$ cat config.mk
export PLATFORM = asap7
export DESIGN_NAME = ram_access_seq_flat
export DESIGN_NICKNAME = d
export VERILOG_FILES = /design/src/rtl/ram_access_seq_pkg.sv /design/src/rtl/ram_access_seq_if.sv /design/src/rtl/ram_access_seq_phase_timer.sv /design/src/rtl/ram_access_seq.sv /design/src/flat_wrapper.sv
export SDC_FILE = /design/constraint.sdc
export NUM_CORES = 1
export LEC_CHECK = 0
export BUFFER_PORTS_ARGS = -buffer_cell BUFx3_ASAP7_75t_R
export CELL_PAD_IN_SITES_DETAIL_PLACEMENT = 1
export CELL_PAD_IN_SITES_GLOBAL_PLACEMENT = 2
export CORE_ASPECT_RATIO = 1.1
export CORE_MARGIN = 1.5
export CORE_UTILIZATION = 33
export CORNER = WC
export DETAILED_ROUTE_END_ITERATION = 16
export HOLD_SLACK_MARGIN = 2.0
export PLACE_DENSITY = 0.78
export REMOVE_ABC_BUFFERS = 1
export SYNTH_ARGS = -nofsm -noshare
export SYNTH_HDL_FRONTEND = slang
export SYNTH_SLANG_ARGS = --single-unit
$ cat constraint.sdc
# times in ps, capacitances in fF
create_clock -name clk -period 310 [get_ports clk]
set_clock_uncertainty 10 [all_clocks]
set_input_delay 31 -clock clk [delete_from_list [all_inputs] [get_ports clk]]
set_output_delay 31 -clock clk [all_outputs]
set_load 1 [all_outputs]
$ cat src/rtl/ram_access_seq_pkg.sv
// Shared definitions for the RAM access sequencer: state encoding,
// phase counter width and default strobe timing.
package ram_seq_pkg;

    typedef enum logic [1:0] {
        IDLE  = 2'd0,
        SETUP = 2'd1,
        PULSE = 2'd2,
        HOLD  = 2'd3
    } seq_state_e;

    localparam int CNT_W         = 8;
    localparam int DEF_ADDR_W    = 4;
    localparam int DEF_DATA_W    = 4;
    localparam int DEF_SETUP_CYC = 1;
    localparam int DEF_PULSE_CYC = 4;
    localparam int DEF_HOLD_CYC  = 4;

endpackage

$ cat src/rtl/ram_access_seq_if.sv
// Request/response bus between a synchronous requester and the sequencer.
// master = requester side, slave = sequencer side.
interface ram_access_seq_if
    import ram_seq_pkg::*;
#(
    parameter int ADDR_W = DEF_ADDR_W,
    parameter int DATA_W = DEF_DATA_W
) ();
    logic              req_valid;
    logic              req_ready;
    logic              req_we;
    logic [ADDR_W-1:0] req_addr;
    logic [DATA_W-1:0] req_wdata;
    logic              rsp_valid;
    logic [DATA_W-1:0] rsp_rdata;
    logic              busy;

    modport master (
        output req_valid, req_we, req_addr, req_wdata,
        input  req_ready, rsp_valid, rsp_rdata, busy
    );

    modport slave (
        input  req_valid, req_we, req_addr, req_wdata,
        output req_ready, rsp_valid, rsp_rdata, busy
    );
endinterface

$ cat src/rtl/ram_access_seq_phase_timer.sv
// Loadable down-counter timing each sequencer phase; parks at zero.
module phase_timer
    import ram_seq_pkg::*;
(
    input  logic             clk,
    input  logic             rst_n,
    input  logic             load_i,
    input  logic [CNT_W-1:0] load_val_i,
    output logic             zero_o
);
    logic [CNT_W-1:0] cnt_q;

    // Load a new phase length or count down towards zero.
    always_ff @(posedge clk or negedge rst_n) begin
        if (!rst_n) begin
            cnt_q <= '0;
        end else if (load_i) begin
            cnt_q <= load_val_i;
        end else if (cnt_q != '0) begin
            cnt_q <= cnt_q - 1'b1;
        end
    end

    assign zero_o = (cnt_q == '0);
endmodule

$ cat src/rtl/ram_access_seq.sv
// Turns one valid/ready request into the asynchronous RAM strobe sequence
// (setup -> WR/RD pulse -> hold) and returns a one-cycle response.
module ram_access_seq
    import ram_seq_pkg::*;
#(
    parameter int ADDR_W    = DEF_ADDR_W,
    parameter int DATA_W    = DEF_DATA_W,
    parameter int SETUP_CYC = DEF_SETUP_CYC,
    parameter int PULSE_CYC = DEF_PULSE_CYC,
    parameter int HOLD_CYC  = DEF_HOLD_CYC
) (
    input  logic              clk,
    input  logic              rst_n,
    ram_access_seq_if.slave   bus,
    output logic [ADDR_W-1:0] ram_addr,
    output logic [DATA_W-1:0] ram_dataIN,
    output logic              ram_WR,
    output logic              ram_RD,
    input  logic [DATA_W-1:0] ram_dataOUT
);
    // Phase lengths are loaded as N-1 so that a count of 0 marks the last cycle.
    localparam logic [CNT_W-1:0] SETUP_LD = CNT_W'(SETUP_CYC - 1);
    localparam logic [CNT_W-1:0] PULSE_LD = CNT_W'(PULSE_CYC - 1);
    localparam logic [CNT_W-1:0] HOLD_LD  = CNT_W'(HOLD_CYC - 1);

    if (SETUP_CYC < 1 || SETUP_CYC > 255 ||
        PULSE_CYC < 1 || PULSE_CYC > 255 ||
        HOLD_CYC  < 1 || HOLD_CYC  > 255) begin : g_bad_cfg
        $error("ram_access_seq: SETUP/PULSE/HOLD_CYC must each be in 1..255");
    end

    seq_state_e        state_q;
    logic              we_q;
    logic [ADDR_W-1:0] addr_q;
    logic [DATA_W-1:0] wdata_q;
    logic              wr_q;
    logic              rd_q;
    logic              ready_q;
    logic              rsp_valid_q;
    logic [DATA_W-1:0] rdata_q;

    logic              tmr_load_d;
    logic [CNT_W-1:0]  tmr_val_d;
    logic              tmr_zero;
    logic              accept;

    assign accept = bus.req_valid && ready_q;

    // Reload the phase timer on acceptance and at the end of each timed phase.
    always_comb begin
        tmr_load_d = 1'b0;
        tmr_val_d  = '0;
        case (state_q)
            IDLE: begin
                tmr_load_d = accept;
                tmr_val_d  = SETUP_LD;
            end
            SETUP: begin
                tmr_load_d = tmr_zero;
                tmr_val_d  = PULSE_LD;
            end
            PULSE: begin
                tmr_load_d = tmr_zero;
                tmr_val_d  = HOLD_LD;
            end
            default: begin
                tmr_load_d = 1'b0;
                tmr_val_d  = '0;
            end
        endcase
    end

    phase_timer u_timer (
        .clk        (clk),
        .rst_n      (rst_n),
        .load_i     (tmr_load_d),
        .load_val_i (tmr_val_d),
        .zero_o     (tmr_zero)
    );

    // Sequencer FSM; strobes, ready and response are all registered so the RAM sees clean edges.
    always_ff @(posedge clk or negedge rst_n) begin
        if (!rst_n) begin
            state_q     <= IDLE;
            we_q        <= 1'b0;
            addr_q      <= '0;
            wdata_q     <= '0;
            wr_q        <= 1'b0;
            rd_q        <= 1'b0;
            ready_q     <= 1'b0;
            rsp_valid_q <= 1'b0;
            rdata_q     <= '0;
        end else begin
            rsp_valid_q <= 1'b0;
            case (state_q)
                IDLE: begin
                    ready_q <= 1'b1;
                    if (accept) begin
                        we_q    <= bus.req_we;
                        addr_q  <= bus.req_addr;
                        wdata_q <= bus.req_wdata;
                        ready_q <= 1'b0;
                        state_q <= SETUP;
                    end
                end
                SETUP: begin
                    if (tmr_zero) begin
                        wr_q    <= we_q;
                        rd_q    <= !we_q;
                        state_q <= PULSE;
                    end
                end
                PULSE: begin
                    if (tmr_zero) begin
                        // RD is still high on this edge, so dataOUT is valid.
                        if (!we_q) begin
                            rdata_q <= ram_dataOUT;
                        end
                        wr_q    <= 1'b0;
                        rd_q    <= 1'b0;
                        state_q <= HOLD;
                    end
                end
                HOLD: begin
                    if (tmr_zero) begin
                        rsp_valid_q <= 1'b1;
                        ready_q     <= 1'b1;
                        state_q     <= IDLE;
                    end
                end
                default: state_q <= IDLE;
            endcase
        end
    end

    assign bus.req_ready = ready_q;
    assign bus.rsp_valid = rsp_valid_q;
    assign bus.rsp_rdata = rdata_q;
    assign bus.busy      = (state_q != IDLE);
    assign ram_addr      = addr_q;
    assign ram_dataIN    = wdata_q;
    assign ram_WR        = wr_q;
    assign ram_RD        = rd_q;
endmodule

$ cat src/flat_wrapper.sv
// flat-port wrapper written by rule: the top's interface ports become plain ports
module ram_access_seq_flat import ram_seq_pkg::*;
#(
    parameter int ADDR_W    = DEF_ADDR_W,
    parameter int DATA_W    = DEF_DATA_W,
    parameter int SETUP_CYC = DEF_SETUP_CYC,
    parameter int PULSE_CYC = DEF_PULSE_CYC,
    parameter int HOLD_CYC  = DEF_HOLD_CYC
)
  (clk, rst_n, ram_addr, ram_dataIN, ram_WR, ram_RD, ram_dataOUT, bus_req_valid, bus_req_we, bus_req_addr, bus_req_wdata, bus_req_ready, bus_rsp_valid, bus_rsp_rdata, bus_busy);
  ram_access_seq_if #(.ADDR_W(ADDR_W), .DATA_W(DATA_W)) bus_i ();
  input  logic clk;
  input  logic rst_n;
  output logic [ADDR_W-1:0] ram_addr;
  output logic [DATA_W-1:0] ram_dataIN;
  output logic ram_WR;
  output logic ram_RD;
  input  logic [DATA_W-1:0] ram_dataOUT;
  input wire logic [$bits(bus_i.req_valid)-1:0] bus_req_valid;
  input wire logic [$bits(bus_i.req_we)-1:0] bus_req_we;
  input wire logic [$bits(bus_i.req_addr)-1:0] bus_req_addr;
  input wire logic [$bits(bus_i.req_wdata)-1:0] bus_req_wdata;
  output wire logic [$bits(bus_i.req_ready)-1:0] bus_req_ready;
  output wire logic [$bits(bus_i.rsp_valid)-1:0] bus_rsp_valid;
  output wire logic [$bits(bus_i.rsp_rdata)-1:0] bus_rsp_rdata;
  output wire logic [$bits(bus_i.busy)-1:0] bus_busy;
  assign bus_i.req_valid = bus_req_valid;
  assign bus_i.req_we = bus_req_we;
  assign bus_i.req_addr = bus_req_addr;
  assign bus_i.req_wdata = bus_req_wdata;
  assign bus_req_ready = bus_i.req_ready;
  assign bus_rsp_valid = bus_i.rsp_valid;
  assign bus_rsp_rdata = bus_i.rsp_rdata;
  assign bus_busy = bus_i.busy;
  ram_access_seq #(.ADDR_W(ADDR_W), .DATA_W(DATA_W), .SETUP_CYC(SETUP_CYC), .PULSE_CYC(PULSE_CYC), .HOLD_CYC(HOLD_CYC)) u_core (.clk(clk), .rst_n(rst_n), .bus(bus_i), .ram_addr(ram_addr), .ram_dataIN(ram_dataIN), .ram_WR(ram_WR), .ram_RD(ram_RD), .ram_dataOUT(ram_dataOUT));
endmodule
# After elaboration in Yosys (flattened, before gate mapping)
# Cells that the tools add are included.
# W data, S select, Z words.
# word_totals
output_inout_bits,17
register_bits,27
wordCells,53
# classes
n_reduce_logical,15
n_bitwise,1
n_addsub,1
n_eq_ne,7
mux,19
# ops
op,n
$mux W8,2
$mux W2,5
$logic_not A8 Y1,1
$pmux W1 S2,4
$pmux W2 S4,1
$reduce_bool A2 Y1,4
$reduce_bool A8 Y1,1
$sub A8 B1 Y8 const B,1
$mux W1,7
$ne A2 B2 Y1 const B,3
$reduce_and A3 Y1,2
$eq A2 B2 Y1 const B,2
$reduce_and A2 Y1,2
$reduce_and A4 Y1,1
$eq A2 B1 Y1 const B,1
$logic_not A2 Y1,1
$ne A2 B1 Y1 const B,1
$reduce_or A2 Y1,1
$logic_and A1 B1 Y1,1
$logic_not A1 Y1,1
$not A1 Y1,1

# Depth between registers and ports, before layout
# Gate-level depths: netlist of run 1.
# depth
word_depth,4
ltp_mapped,5
depth_no_buf,4

# Hierarchy
# A second synthesis of run 1 with hierarchy kept.
# unflattened
hier_cells,145
area_unflattened_um2,21.433
# by_module_without_submodules
mod,seq_area_each_um2,cells_each,area_each_um2,instances
ram_access_seq,7.203,101,14.186,1
phase_timer,3.033,44,7.246,1

# Worst setup path after synthesis of run 1
# OpenSTA, ideal clock, no wires.
# synth_path
kind,register -> register
start,register u_core.u_timer.cnt_q[0]
end,"register u_core.rdata_q[0], in the netlist u_core.bus.rsp_rdata[0]"
path_stages_with_launch,6
setup_time_ps,33.9
n_path_buf,1
path_slack_ps,-35.4
arrival_time_ps,301.5
required_ps,266.1
cell_sequence,DFFASRHQNx1 > AND4x1 > BUFx6f > AND3x4 > AND3x1 > AO21x2
# synth_between
elab_chain_len,2
# synth_lines
element,line,text
from (decl),ram_access_seq_phase_timer.sv:11,logic [CNT_W-1:0] cnt_q;
from (signal assigned),ram_access_seq_phase_timer.sv:18,cnt_q <= load_val_i;
from (signal assigned),ram_access_seq_phase_timer.sv:20,cnt_q <= cnt_q - 1'b1;
$logic_not A8 Y1,ram_access_seq_phase_timer.sv:24,assign zero_o = (cnt_q == '0);
$reduce_and A3 Y1 (no line),--,
to (signal assigned),ram_access_seq.sv:117,rdata_q <= ram_dataOUT;
to (decl),ram_access_seq.sv:40,logic [DATA_W-1:0] rdata_q;
# No other way between the ends.
# A chain may end at the register's enable or synchronous reset.

# Worst setup path in the final report of run 1
# layout_path
start,register u_core.u_timer.cnt_q[0]
end,"register u_core.rdata_q[2], in the netlist u_core.bus.rsp_rdata[2]"
# The elaborated chain is that of the path after synthesis.

==> results.sh, run 1 <==
export IMPL_grt_max_degree=28
export IMPL_synth_top_area_frac=0.5215
export IMPL_htreeDepth=1
export IMPL_drv_slew=0
export IMPL_rrSetupSlack_ps=-31
export IMPL_drt_total_wl_um=457
export IMPL_fin_crit_ps=340.7
export IMPL_yosys_warnings=1
export IMPL_slowest_stage="DFFASRHQNx1"
export IMPL_rsz0062_at_grt="true"
export IMPL_leakage_nw=420.0
export IMPL_cp_arrival_ps=384
export IMPL_vias=1524
export IMPL_synth_cell_type_count=27
export IMPL_drive_gt1_frac=0.5536
export IMPL_cts_clk_slew_worst_paths_ps=69
export IMPL_start_util=0.3438
export IMPL_vdd_drop_max_uv=1060
export IMPL_grt_pass1_vias=1550
export IMPL_setup_ws_ps=-30.70
export IMPL_power_density_nw_per_um2=3271
export IMPL_coreArea_um2=57.08
export IMPL_viasPerCell=5.237
export IMPL_finalCritPeriodShare=1.099
export IMPL_hpwlAfterDp_um=330.3
export IMPL_min_path_type="in -> async"
export IMPL_startpoint_type="flip-flop"
export IMPL_postSynthAreaPerCell_um2=0.1545
export IMPL_failed_checks="setup timing"
export IMPL_ioPinCount=33
export IMPL_fill_cells=400
export IMPL_total_power_mw=0.09515
export IMPL_slew_headroom=0.4293
export IMPL_worstPathMaxFanout=7
export IMPL_nets=250
export IMPL_n_antenna_cell=0
export IMPL_wl_per_cell_um=1.570
export IMPL_die_width_um=10.35
export IMPL_setup_violations=27
export IMPL_core_rowCount=29
export IMPL_finalHoldViolCount=0
export IMPL_cp_end_kind="flip-flop"
export IMPL_grt_overflow=0
export IMPL_cap_viol_max_count=0
export IMPL_grt_pass1_wl_um=736
export IMPL_yosys_top_cells_area="DFFASRHQNx1 (52%), AND2x2 (6.2%), INVx1 (4.7%)"
export IMPL_dr_pass1_iters=2
export IMPL_clk_path_buf_depth=2
export IMPL_crit_required_ps=353
export IMPL_fin_hold_ws_ps=4.423
export IMPL_wl_m3_um=241
export IMPL_reg2reg_depth=4
export IMPL_track_usage=0.04973
export IMPL_outcome="complete, but fails checks"
export IMPL_crit_chain="AND4x2 > AND3x4 > AND3x1 > AO21x2"
export IMPL_critical_path_class="reg -> reg"
export IMPL_multi_input_area_um2=7.786
export IMPL_cts_tree="done"
export IMPL_io_buffers=32
export IMPL_r2r_end="u_core.bus.rsp_rdata[2]"
export IMPL_synth_seq_area_share=0.5215
export IMPL_fin_tns_setup_ps=-504.2
export IMPL_highest_layer="M5"
export IMPL_drtAntennaViolNets=0
export IMPL_r2r_start="u_core.u_timer.cnt_q[0]"
export IMPL_slowest_delay_ps=103
export IMPL_max_freq_mhz=2935
export IMPL_initialDrtViolationCount=38
export IMPL_cts_buffers_inserted=3
export IMPL_drc_errors=0
export IMPL_synth_common_cells="DFFASRHQNx1 (27), INVx1 (21), AND2x2 (14)"
export IMPL_wl_m4_um=31
export IMPL_synth_largest_area_cell="DFFASRHQNx1"
export IMPL_gp_routability_congestion=0.5020
export IMPL_synthCells=127
export IMPL_cts_root_buffer="BUFx2"
export IMPL_die_y_um=11.09
export IMPL_async_reset_ff_frac=1.000
export IMPL_post_place_ws_ps=-34.61
export IMPL_areaGrowthSynthToFinish_pct=48.21
export IMPL_tightest_slew_ps=182.6
export IMPL_clock_sinks=27
export IMPL_dieArea_um2=114.8
export IMPL_placed_area_um2=26.36
export IMPL_ys_ff_latch=27
export IMPL_seq_area_um2=10.24
export IMPL_clock_latency_ps=77
export IMPL_drt_m2_wl_um=159
export IMPL_syn_area_um2=19.63
export IMPL_final_cell_area_um2=29.09
export IMPL_synth_most_common_cell="DFFASRHQNx1"
export IMPL_synth_ff_type="DFFASRHQNx1"
placed cells by master, fill, tap and decap left out:
master,instances
AND2x2,14
AND3x1,6
AND3x4,2
AND4x2,5
AO21x1,9
AO21x2,4
AO22x2,1
AOI21x1,2
AOI22x1,1
BUFx2,42
BUFx3,34
BUFx6f,8
DFFASRHQNx1,27
INVx1,20
INVx2,2
NAND2x1,2
NAND2x2,2
NOR2x1,2
OA211x2,2
OA21x2,6
OA22x2,1
OAI21x1,1
OAI22x1,1
OR3x1,6
OR3x2,1
TIEHIx1,27
XNOR2x2,4
XOR2x2,1
what timing repair did:
item	in CTS	in global routing
endpoints found under the hold margin	40	2
pin swaps	15	7
gates resized for setup	10	3
setup buffers	5	3
gates cloned	1	0
endpoints found under the setup margin	29	27
hold buffers	16	2
cells by family after synthesis:
family | Yosys count | share of synthesized area
AOI/OAI and AO/OA | 28 | 0.1516
xor gates and xnor gates | 5 | 0.04086
buffers and inverters | 27 | 0.08692
DFF | 27 | 0.5215
other | 1 | 0.002229
and+or+nand+nor | 39 | 0.1969
layout make-up:
| class | count | area share |
|---|---|---|
| clock buffer | 4 | 0.01003 |
| multi-input combinational | 73 | 0.2677 |
| sequential | 27 | 0.3519 |
| timing repair buffer | 80 | 0.2376 |
| inverter | 22 | 0.03409 |
| tie | 27 | 0.04060 |
| tap | 58 | 0.05815 |
power by group:
group          internal (mW)  switching (mW)  total [mW]  leakage (nW)
clock network         0.0103          0.0236      0.0339          3.77
logic                0.00548         0.00521      0.0111           359
registers             0.0499        0.000199      0.0502          57.1
state kept, by name, indices dropped and copies added, names as in the netlist:
name and flops:
u_core.u_timer.cnt_q 8, u_core.bus.rsp_rdata 4, u_core.ram_addr 4, u_core.ram_dataIN 4, u_core.state_q 2, u_core.bus.req_ready 1, u_core.bus.rsp_valid 1, u_core.ram_RD 1
u_core.ram_WR 1, u_core.we_q 1
worst max-delay path: cells and delay by family, from the launching register on:
family / cells / cell delay [ps]
compound gates: 1 / 24
flops: 1 / 103
simple gates: 3 / 178
how the worst max path moves through the flow:
| stage | startpoint | end | slack (ps) | cells past startpoint |
|---|---|---|---|---|
| after floorplan | u_core.state_q[1] | u_core.bus.rsp_rdata[0] | -57 | 4 |
| after global placement | u_core.state_q[1] | u_core.ram_addr[3] | -27 | 4 |
| after detailed placement | u_core.u_timer.cnt_q[2] | u_core.bus.rsp_rdata[3] | -35 | 4 |
| after CTS | u_core.u_timer.cnt_q[0] | u_core.bus.rsp_rdata[2] | -30 | 4 |
| after global routing | u_core.state_q[1] | bus_busy | -37 | 3 |
| final | u_core.u_timer.cnt_q[0] | u_core.bus.rsp_rdata[2] | -31 | 4 |
stage by stage:
step	util	instances
floorplan	-	148
CTS	0.5009	286
global placement	0.4618	260
detailed placement	0.4618	260
global route	0.5096	291
finish	0.5096	291
routing by layer:
| metal | track usage | vias up |
|---|---|---|
| M3 | 0.1100 | 71 |
| M7 | 0 | - |
| M5 | 0.02205 | 0 |
| M6 | 0 | 0 |
| M2 | 0.09133 | 830 |
| M4 | 0.01730 | 26 |
| M1 | - | 597 |
Power figures use the tool's default switching activity.
==> inputs of run 2 (changes only) <==
ABC_AREA = 1   (was not set)
==> run 2 against run 1 <==
  * The flow still finishes with violations (setup timing)
  * Sequential share of layout area shrank 4.2 points
  * Clock power shrank 3%
  * Hold slack gained 4.2 ps
  * Register-to-register slack gained 15 ps
  * Via count grew 2.6%
  * Core utilization grew 2.9 points
  * Design area grew 13%
  * Synthesized cell count grew 10%
  * Synthesized area grew 6.4%
  * Non-clock buffer count grew 16
  * Cell count grew 11%
  * Critical path type is now reg -> out
==> results.sh, run 2 <==
export IMPL_synth_ff_type="DFFASRHQNx1"
export IMPL_synthCells=140
export IMPL_gp_routability_congestion=0.5172
export IMPL_initialDrtViolationCount=20
export IMPL_track_usage=0.04626
export IMPL_rsz0062_at_grt="true"
export IMPL_viasPerCell=4.839
export IMPL_critPathBufInv=2
export IMPL_final_cell_mix="BUFx2 (52), BUFx3 (37), DFFASRHQNx1 (27), TIEHIx1 (27), INVx1 (26)"
export IMPL_grt_max_degree=28
export IMPL_dieArea_um2=120.0
export IMPL_clock_latency_ps=74
export IMPL_wl_m4_um=17
export IMPL_cp_end_kind="output port"
export IMPL_startpoint_type="flip-flop"
export IMPL_die_width_um=10.58
export IMPL_power_density_nw_per_um2=14830
export IMPL_tightest_slew_ps=180.3
export IMPL_setup_violations=25
export IMPL_crit_chain="NAND2x2 > BUFx6f > BUFx6f"
export IMPL_fin_tns_setup_ps=-242.4
export IMPL_synth_common_cells="INVx1 (29), DFFASRHQNx1 (27), OAI21x1 (16)"
export IMPL_synth_seq_area_share=0.4902
export IMPL_fin_crit_ps=329.7
export IMPL_hpwlAfterDp_um=333.1
export IMPL_total_power_mw=0.4894
export IMPL_synth_cell_type_count=21
export IMPL_slowest_delay_ps=126
export IMPL_fill_cells=435
export IMPL_postSynthAreaPerCell_um2=0.1491
export IMPL_max_freq_mhz=3033
export IMPL_grt_pass1_wl_um=722
export IMPL_start_util=0.3410
export IMPL_areaGrowthSynthToFinish_pct=58.03
export IMPL_crit_family="flip-flops"
export IMPL_yosys_warnings=1
export IMPL_min_path_type="in -> reg"
export IMPL_finalHoldViolCount=0
export IMPL_finalCritPeriodShare=1.063
export IMPL_slowest_stage="DFFASRHQNx1"
export IMPL_cp_arrival_ps=289
export IMPL_mostFrequentLayoutCell="BUFx2"
export IMPL_grt_pass1_vias=1696
export IMPL_ioPinCount=33
export IMPL_yosys_top_cells_area="DFFASRHQNx1 (49%), OAI21x1 (8.9%), INVx1 (6.1%)"
export IMPL_setup_ws_ps=-19.66
export IMPL_die_y_um=11.34
export IMPL_cts_root_buffer="BUFx2"
export IMPL_nets=280
export IMPL_drc_errors=0
export IMPL_cap_viol_max_count=0
export IMPL_core_rowCount=30
export IMPL_outcome="complete, but fails checks"
export IMPL_drtAntennaViolNets=0
export IMPL_n_antenna_cell=0
export IMPL_critical_path_class="reg -> out"
export IMPL_vias=1563
export IMPL_synth_largest_area_cell="DFFASRHQNx1"
export IMPL_vdd_drop_max_uv=3499
export IMPL_slew_headroom=0.4367
export IMPL_leakage_nw=353.4
export IMPL_clock_sinks=27
export IMPL_drt_total_wl_um=419
export IMPL_clk_path_buf_depth=2
export IMPL_cts_tree="done"
export IMPL_syn_area_um2=20.88
export IMPL_placed_area_um2=28.36
export IMPL_crit_required_ps=269
export IMPL_dr_pass1_iters=4
export IMPL_worstPathMaxFanout=2
export IMPL_wl_m3_um=231
export IMPL_htreeDepth=1
export IMPL_async_reset_ff_frac=1.000
export IMPL_cts_clk_slew_worst_paths_ps=67
export IMPL_synth_top_area_frac=0.4902
export IMPL_final_cell_area_um2=32.99
export IMPL_coreArea_um2=61.24
export IMPL_failed_checks="setup timing"
export IMPL_grt_overflow=0
export IMPL_drv_slew=0
export IMPL_top_register="u_core.u_timer.cnt_q"
export IMPL_ys_ff_latch=27
export IMPL_cts_buffers_inserted=3
export IMPL_drive_gt1_frac=0.5019
export IMPL_synth_most_common_cell="INVx1"
export IMPL_wl_per_cell_um=1.297
export IMPL_io_buffers=32
export IMPL_largest_reg_flops=8
export IMPL_crit_top_cell="BUFx6f"
export IMPL_drt_m2_wl_um=147
[run 2: cell count changes after synthesis, sizes merged, moves of 6 or more]
cell	previous run	this run
NOR2	2	18
OAI21	1	16
AND2	14	1
NAND2	4	16
INV	22	30
AND3	8	1
OA21	6	0
OR3	7	1
[run 2: path summary, 6_finish.rpt]
check / slack [ps] / startpoint / to / cells past startpoint
setup / recovery: -20 / u_core.state_q[1] / bus_busy / 3
hold / removal: 9 / ram_dataOUT[2] / u_core.bus.rsp_rdata[2] / 5
setup reg to reg: -16 / u_core.state_q[1] / u_core.u_timer.cnt_q[6] / 5
hold reg to reg: 84 / u_core.ram_WR / u_core.ram_WR / 3
max in group asynchronous: 232 / rst_n / u_core.ram_addr[3] / 3
min in group asynchronous: 10 / rst_n / u_core.bus.rsp_valid / 3
[run 2: layout make-up]
| class | count | area, um2 | area share |
|---|---|---|---|
| Tie cell | 27 | 1.181 | 0.03579 |
| Tap cell | 60 | 1.750 | 0.05303 |
| Timing Repair Buffer | 96 | 8.456 | 0.2563 |
| Sequential cell | 27 | 10.24 | 0.3102 |
| Clock buffer | 4 | 0.2916 | 0.008838 |
| Inverter | 30 | 1.371 | 0.04154 |
| Multi-Input combinational cell | 79 | 9.710 | 0.2943 |
[run 2: logic make-up (layout without fill, tap and decap cells)]
| kind of cell | count (synthesis) | after routing | share of synthesized area |
|---|---|---|---|
| simple gates | 42 | 42 | 0.2214 |
| compound gates | 33 | 33 | 0.1718 |
| buf+inv | 33 | 130 | 0.08380 |
| flops | 27 | 27 | 0.4902 |
| xor+xnor | 4 | 4 | 0.03073 |
| other cells | 1 | 27 | 0.002095 |
[run 2: tightest hold or removal path, cell delays in order]
cell	delay (ps)
BUFx2	23
BUFx3	24
BUFx2	26
INVx1	13
OAI21x1	12
[run 2: stage by stage]
| stage | setup WS, ps | hold slack (ps) | util | std cells |
|---|---|---|---|---|
| 4_1_cts | -23.38 | 5.860 | 0.5179 | 320 |
| 5_1_grt | -30.23 | 4.804 | 0.5388 | 323 |
| 3_3_place_gp | -10.60 | 44.07 | 0.4631 | 281 |
| 6_report | -19.66 | 8.625 | 0.5388 | 323 |
| 3_5_place_dp | -19.27 | 44.16 | 0.4631 | 281 |
| 2_1_floorplan | -90.12 | -7.248 | - | 163 |
[run 2: where the power goes]
group | leakage [nW] | internal [mW] | switching (mW)
combinational | 283 | 0.158 | 0.140
sequential | 66.5 | 0.131 | 0.0277
clock | 3.77 | 0.0103 | 0.0226
[run 2: timing repair]
item / 4_1_cts / 5_1_grt
setup buffers: 5 / 3
setup endpoints to repair: 26 / 28
cloned: 1 / 0
hold endpoints to repair: 41 / 0
hold buffers: 29 / 0
pin swaps: 14 / 9
resized for setup: 16 / 19
[run 2: per-layer routing]
layer / global-route usage / share of wire / vias to the layer above
M4: 0.01015 / 0.041 / 24
M2: 0.09063 / 0.35 / 846
M7: 0 / 0 / -
M3: 0.1065 / 0.55 / 50
M5: 0.01493 / 0.053 / 0
M6: 0 / 0 / 0
M1: - / - / 643
==> inputs of run 3 (changes only) <==
clock period = 260 ps   (was 310 ps; I/O delays follow)
==> run 3 against run 2 <==
  * Sequential share of layout area fell by 1.6 points
  * Count of clock-buffer cells in the layout did not move
  * Register-to-register slack got worse by 52 ps
  * Sequential power rose by 15%
  * Largest power group unchanged
  * Die area did not move
  * Non-clock buffer count rose by 26
  * Global-route usage rose by 0.49 points
  * Sequential cell count did not move
  * Cell count rose by 8.0%
  * The flow still finishes with violations (setup timing)
  * First-iteration DRC count rose by 65%
  * Routed wire length rose by 14%
  * Setup slack got worse by 49 ps
==> results.sh, run 3 (synthesis results as in run 2) <==
export IMPL_worstPathMaxFanout=6
export IMPL_mostFrequentLayoutCell="BUFx2"
export IMPL_post_place_ws_ps=-72.21
export IMPL_cts_clk_slew_worst_paths_ps=70
export IMPL_cp_end_kind="flip-flop"
export IMPL_cp_arrival_ps=364
export IMPL_viasPerCell=4.862
export IMPL_core_rowCount=30
export IMPL_power_density_nw_per_um2=17940
export IMPL_coreArea_um2=61.24
export IMPL_reg2reg_depth=5
export IMPL_dr_pass1_iters=2
export IMPL_io_buffers=32
export IMPL_die_width_um=10.58
export IMPL_final_cell_mix="BUFx2 (77), BUFx3 (38), DFFASRHQNx1 (27), TIEHIx1 (27), INVx1 (21)"
export IMPL_cts_buffers_inserted=3
export IMPL_outcome="complete, but fails checks"
export IMPL_wl_m4_um=16
export IMPL_clk_path_buf_depth=2
export IMPL_grt_pass1_wl_um=793
export IMPL_ioPinCount=33
export IMPL_utilization=0.5688
export IMPL_slowest_stage="DFFASRHQNx1"
export IMPL_initialDrtViolationCount=33
export IMPL_crit_top_cell="NAND2x2"
export IMPL_min_path_type="in -> reg"
export IMPL_whs_endpoint="u_core.bus.rsp_rdata[1]"
export IMPL_failed_checks="setup timing"
export IMPL_dp_cells=282
export IMPL_cap_viol_max_count=0
export IMPL_slowest_delay_ps=127
export IMPL_crit_required_ps=296
export IMPL_grt_overflow=0
export IMPL_rrSetupSlack_ps=-68
export IMPL_tightest_slew_ps=180.4
export IMPL_areaGrowthSynthToFinish_pct=66.83
export IMPL_nets=306
export IMPL_largest_reg_flops=8
export IMPL_start_util=0.3410
export IMPL_r2r_start="u_core.state_q[1]"
export IMPL_track_usage=0.05116
export IMPL_dieArea_um2=120.0
export IMPL_total_power_mw=0.6250
export IMPL_n_antenna_cell=0
export IMPL_finalCritPeriodShare=1.262
export IMPL_grt_pass1_vias=1778
export IMPL_cts_tree="done"
export IMPL_htreeDepth=1
export IMPL_clock_sinks=27
export IMPL_gp_routability_congestion=0.5174
export IMPL_grt_max_degree=28
export IMPL_cts_root_buffer="BUFx2"
export IMPL_critical_path_class="reg -> reg"
export IMPL_fin_crit_ps=328.2
export IMPL_drt_m2_wl_um=163
export IMPL_drtAntennaViolNets=0
export IMPL_layout_cells_non_filler=349
export IMPL_max_freq_mhz=3047
export IMPL_die_y_um=11.34
export IMPL_min_from="ram_dataOUT[1]"
export IMPL_crit_chain="NAND2x2 > NOR2x2 > INVx3 > NAND2x2 > AOI21x1"
export IMPL_hpwlAfterDp_um=334.8
export IMPL_drive_gt1_frac=0.5606
export IMPL_wl_per_cell_um=1.364
export IMPL_leakage_nw=382.9
export IMPL_r2r_end="u_core.u_timer.cnt_q[6]"
export IMPL_setup_violations=43
export IMPL_finalHoldViolCount=0
export IMPL_hold_depth=5
export IMPL_top_register="u_core.u_timer.cnt_q"
export IMPL_setup_ws_ps=-68.17
export IMPL_drv_slew=0
export IMPL_drt_total_wl_um=476
export IMPL_drc_errors=0
export IMPL_slew_headroom=0.4364
export IMPL_vias=1697
export IMPL_vdd_drop_max_uv=3681
export IMPL_wl_m3_um=274
export IMPL_rsz0062_at_grt="true"
export IMPL_startpoint_type="flip-flop"
export IMPL_fill_cells=456
export IMPL_fin_hold_ws_ps=3.510
export IMPL_clock_latency_ps=76
[run 3: cell types whose count changed in the layout (fill, tap and decap cells not counted), sizes merged]
cell  before  now
BUF      100  126
[run 3: what timing repair did]
action	4_1_cts	5_1_grt
hold buffers	32	0
resized for setup	25	15
gates cloned	1	0
setup buffers	21	10
endpoints found under the setup margin	43	44
endpoints found under the hold margin	41	0
pin swaps	19	11
[run 3: report_power, final]
group | total, mW | internal (mW) | switching, mW
clock network | 0.0398 | 0.0123 | 0.0275
logic | 0.402 | 0.217 | 0.185
registers | 0.183 | 0.156 | 0.0268
total | 0.625 | 0.386 | 0.239
[run 3: metrics by stage]
step / area, um2 / setup TNS [ps]
2_1_floorplan: 21.59 / -2620
3_3_place_gp: 28.43 / -1307
3_5_place_dp: 28.43 / -1495
4_1_cts: 33.48 / -1849
5_1_grt: 34.83 / -2269
6_report: 34.83 / -1822
[run 3: layer usage]
metal | track usage | vias up | part of all wire
M3 | 0.1191 | 55 | 0.58
M5 | 0.01564 | 0 | 0.046
M4 | 0.01015 | 24 | 0.034
M7 | 0 | - | 0
M2 | 0.1005 | 922 | 0.34
M6 | 0 | 0 | 0
M1 | - | 696 | -
[run 3: area by class of cell]
type                            instances  area (um2)  share of cell area
Sequential cell                        27       10.24              0.2938
Tie cell                               27       1.181             0.03391
Tap cell                               60       1.750             0.05023
Timing Repair Buffer                  122       10.34              0.2968
Inverter                               30       1.458             0.04186
Multi-Input combinational cell         79       9.579              0.2750
Clock buffer                            4      0.2916            0.008372
[run 3: worst max-delay path by stage]
stage,start,to,depth (start not counted)
after floorplan,u_core.state_q[1],u_core.u_timer.cnt_q[4],5
after detailed placement,u_core.u_timer.cnt_q[1],u_core.bus.rsp_rdata[1],6
after global placement,u_core.state_q[1],u_core.bus.rsp_rdata[0],6
after global routing,u_core.state_q[1],bus_busy,3
final,u_core.state_q[1],u_core.u_timer.cnt_q[6],5
after CTS,u_core.state_q[1],bus_busy,3
[run 3: worst max-delay path, delay by kind of cell (launching register included)]
family	cells	cell delay (ps)
and+or+nand+nor	3	108
AOI/OAI and AO/OA	1	26
DFF	1	127
buffers and inverters	1	25
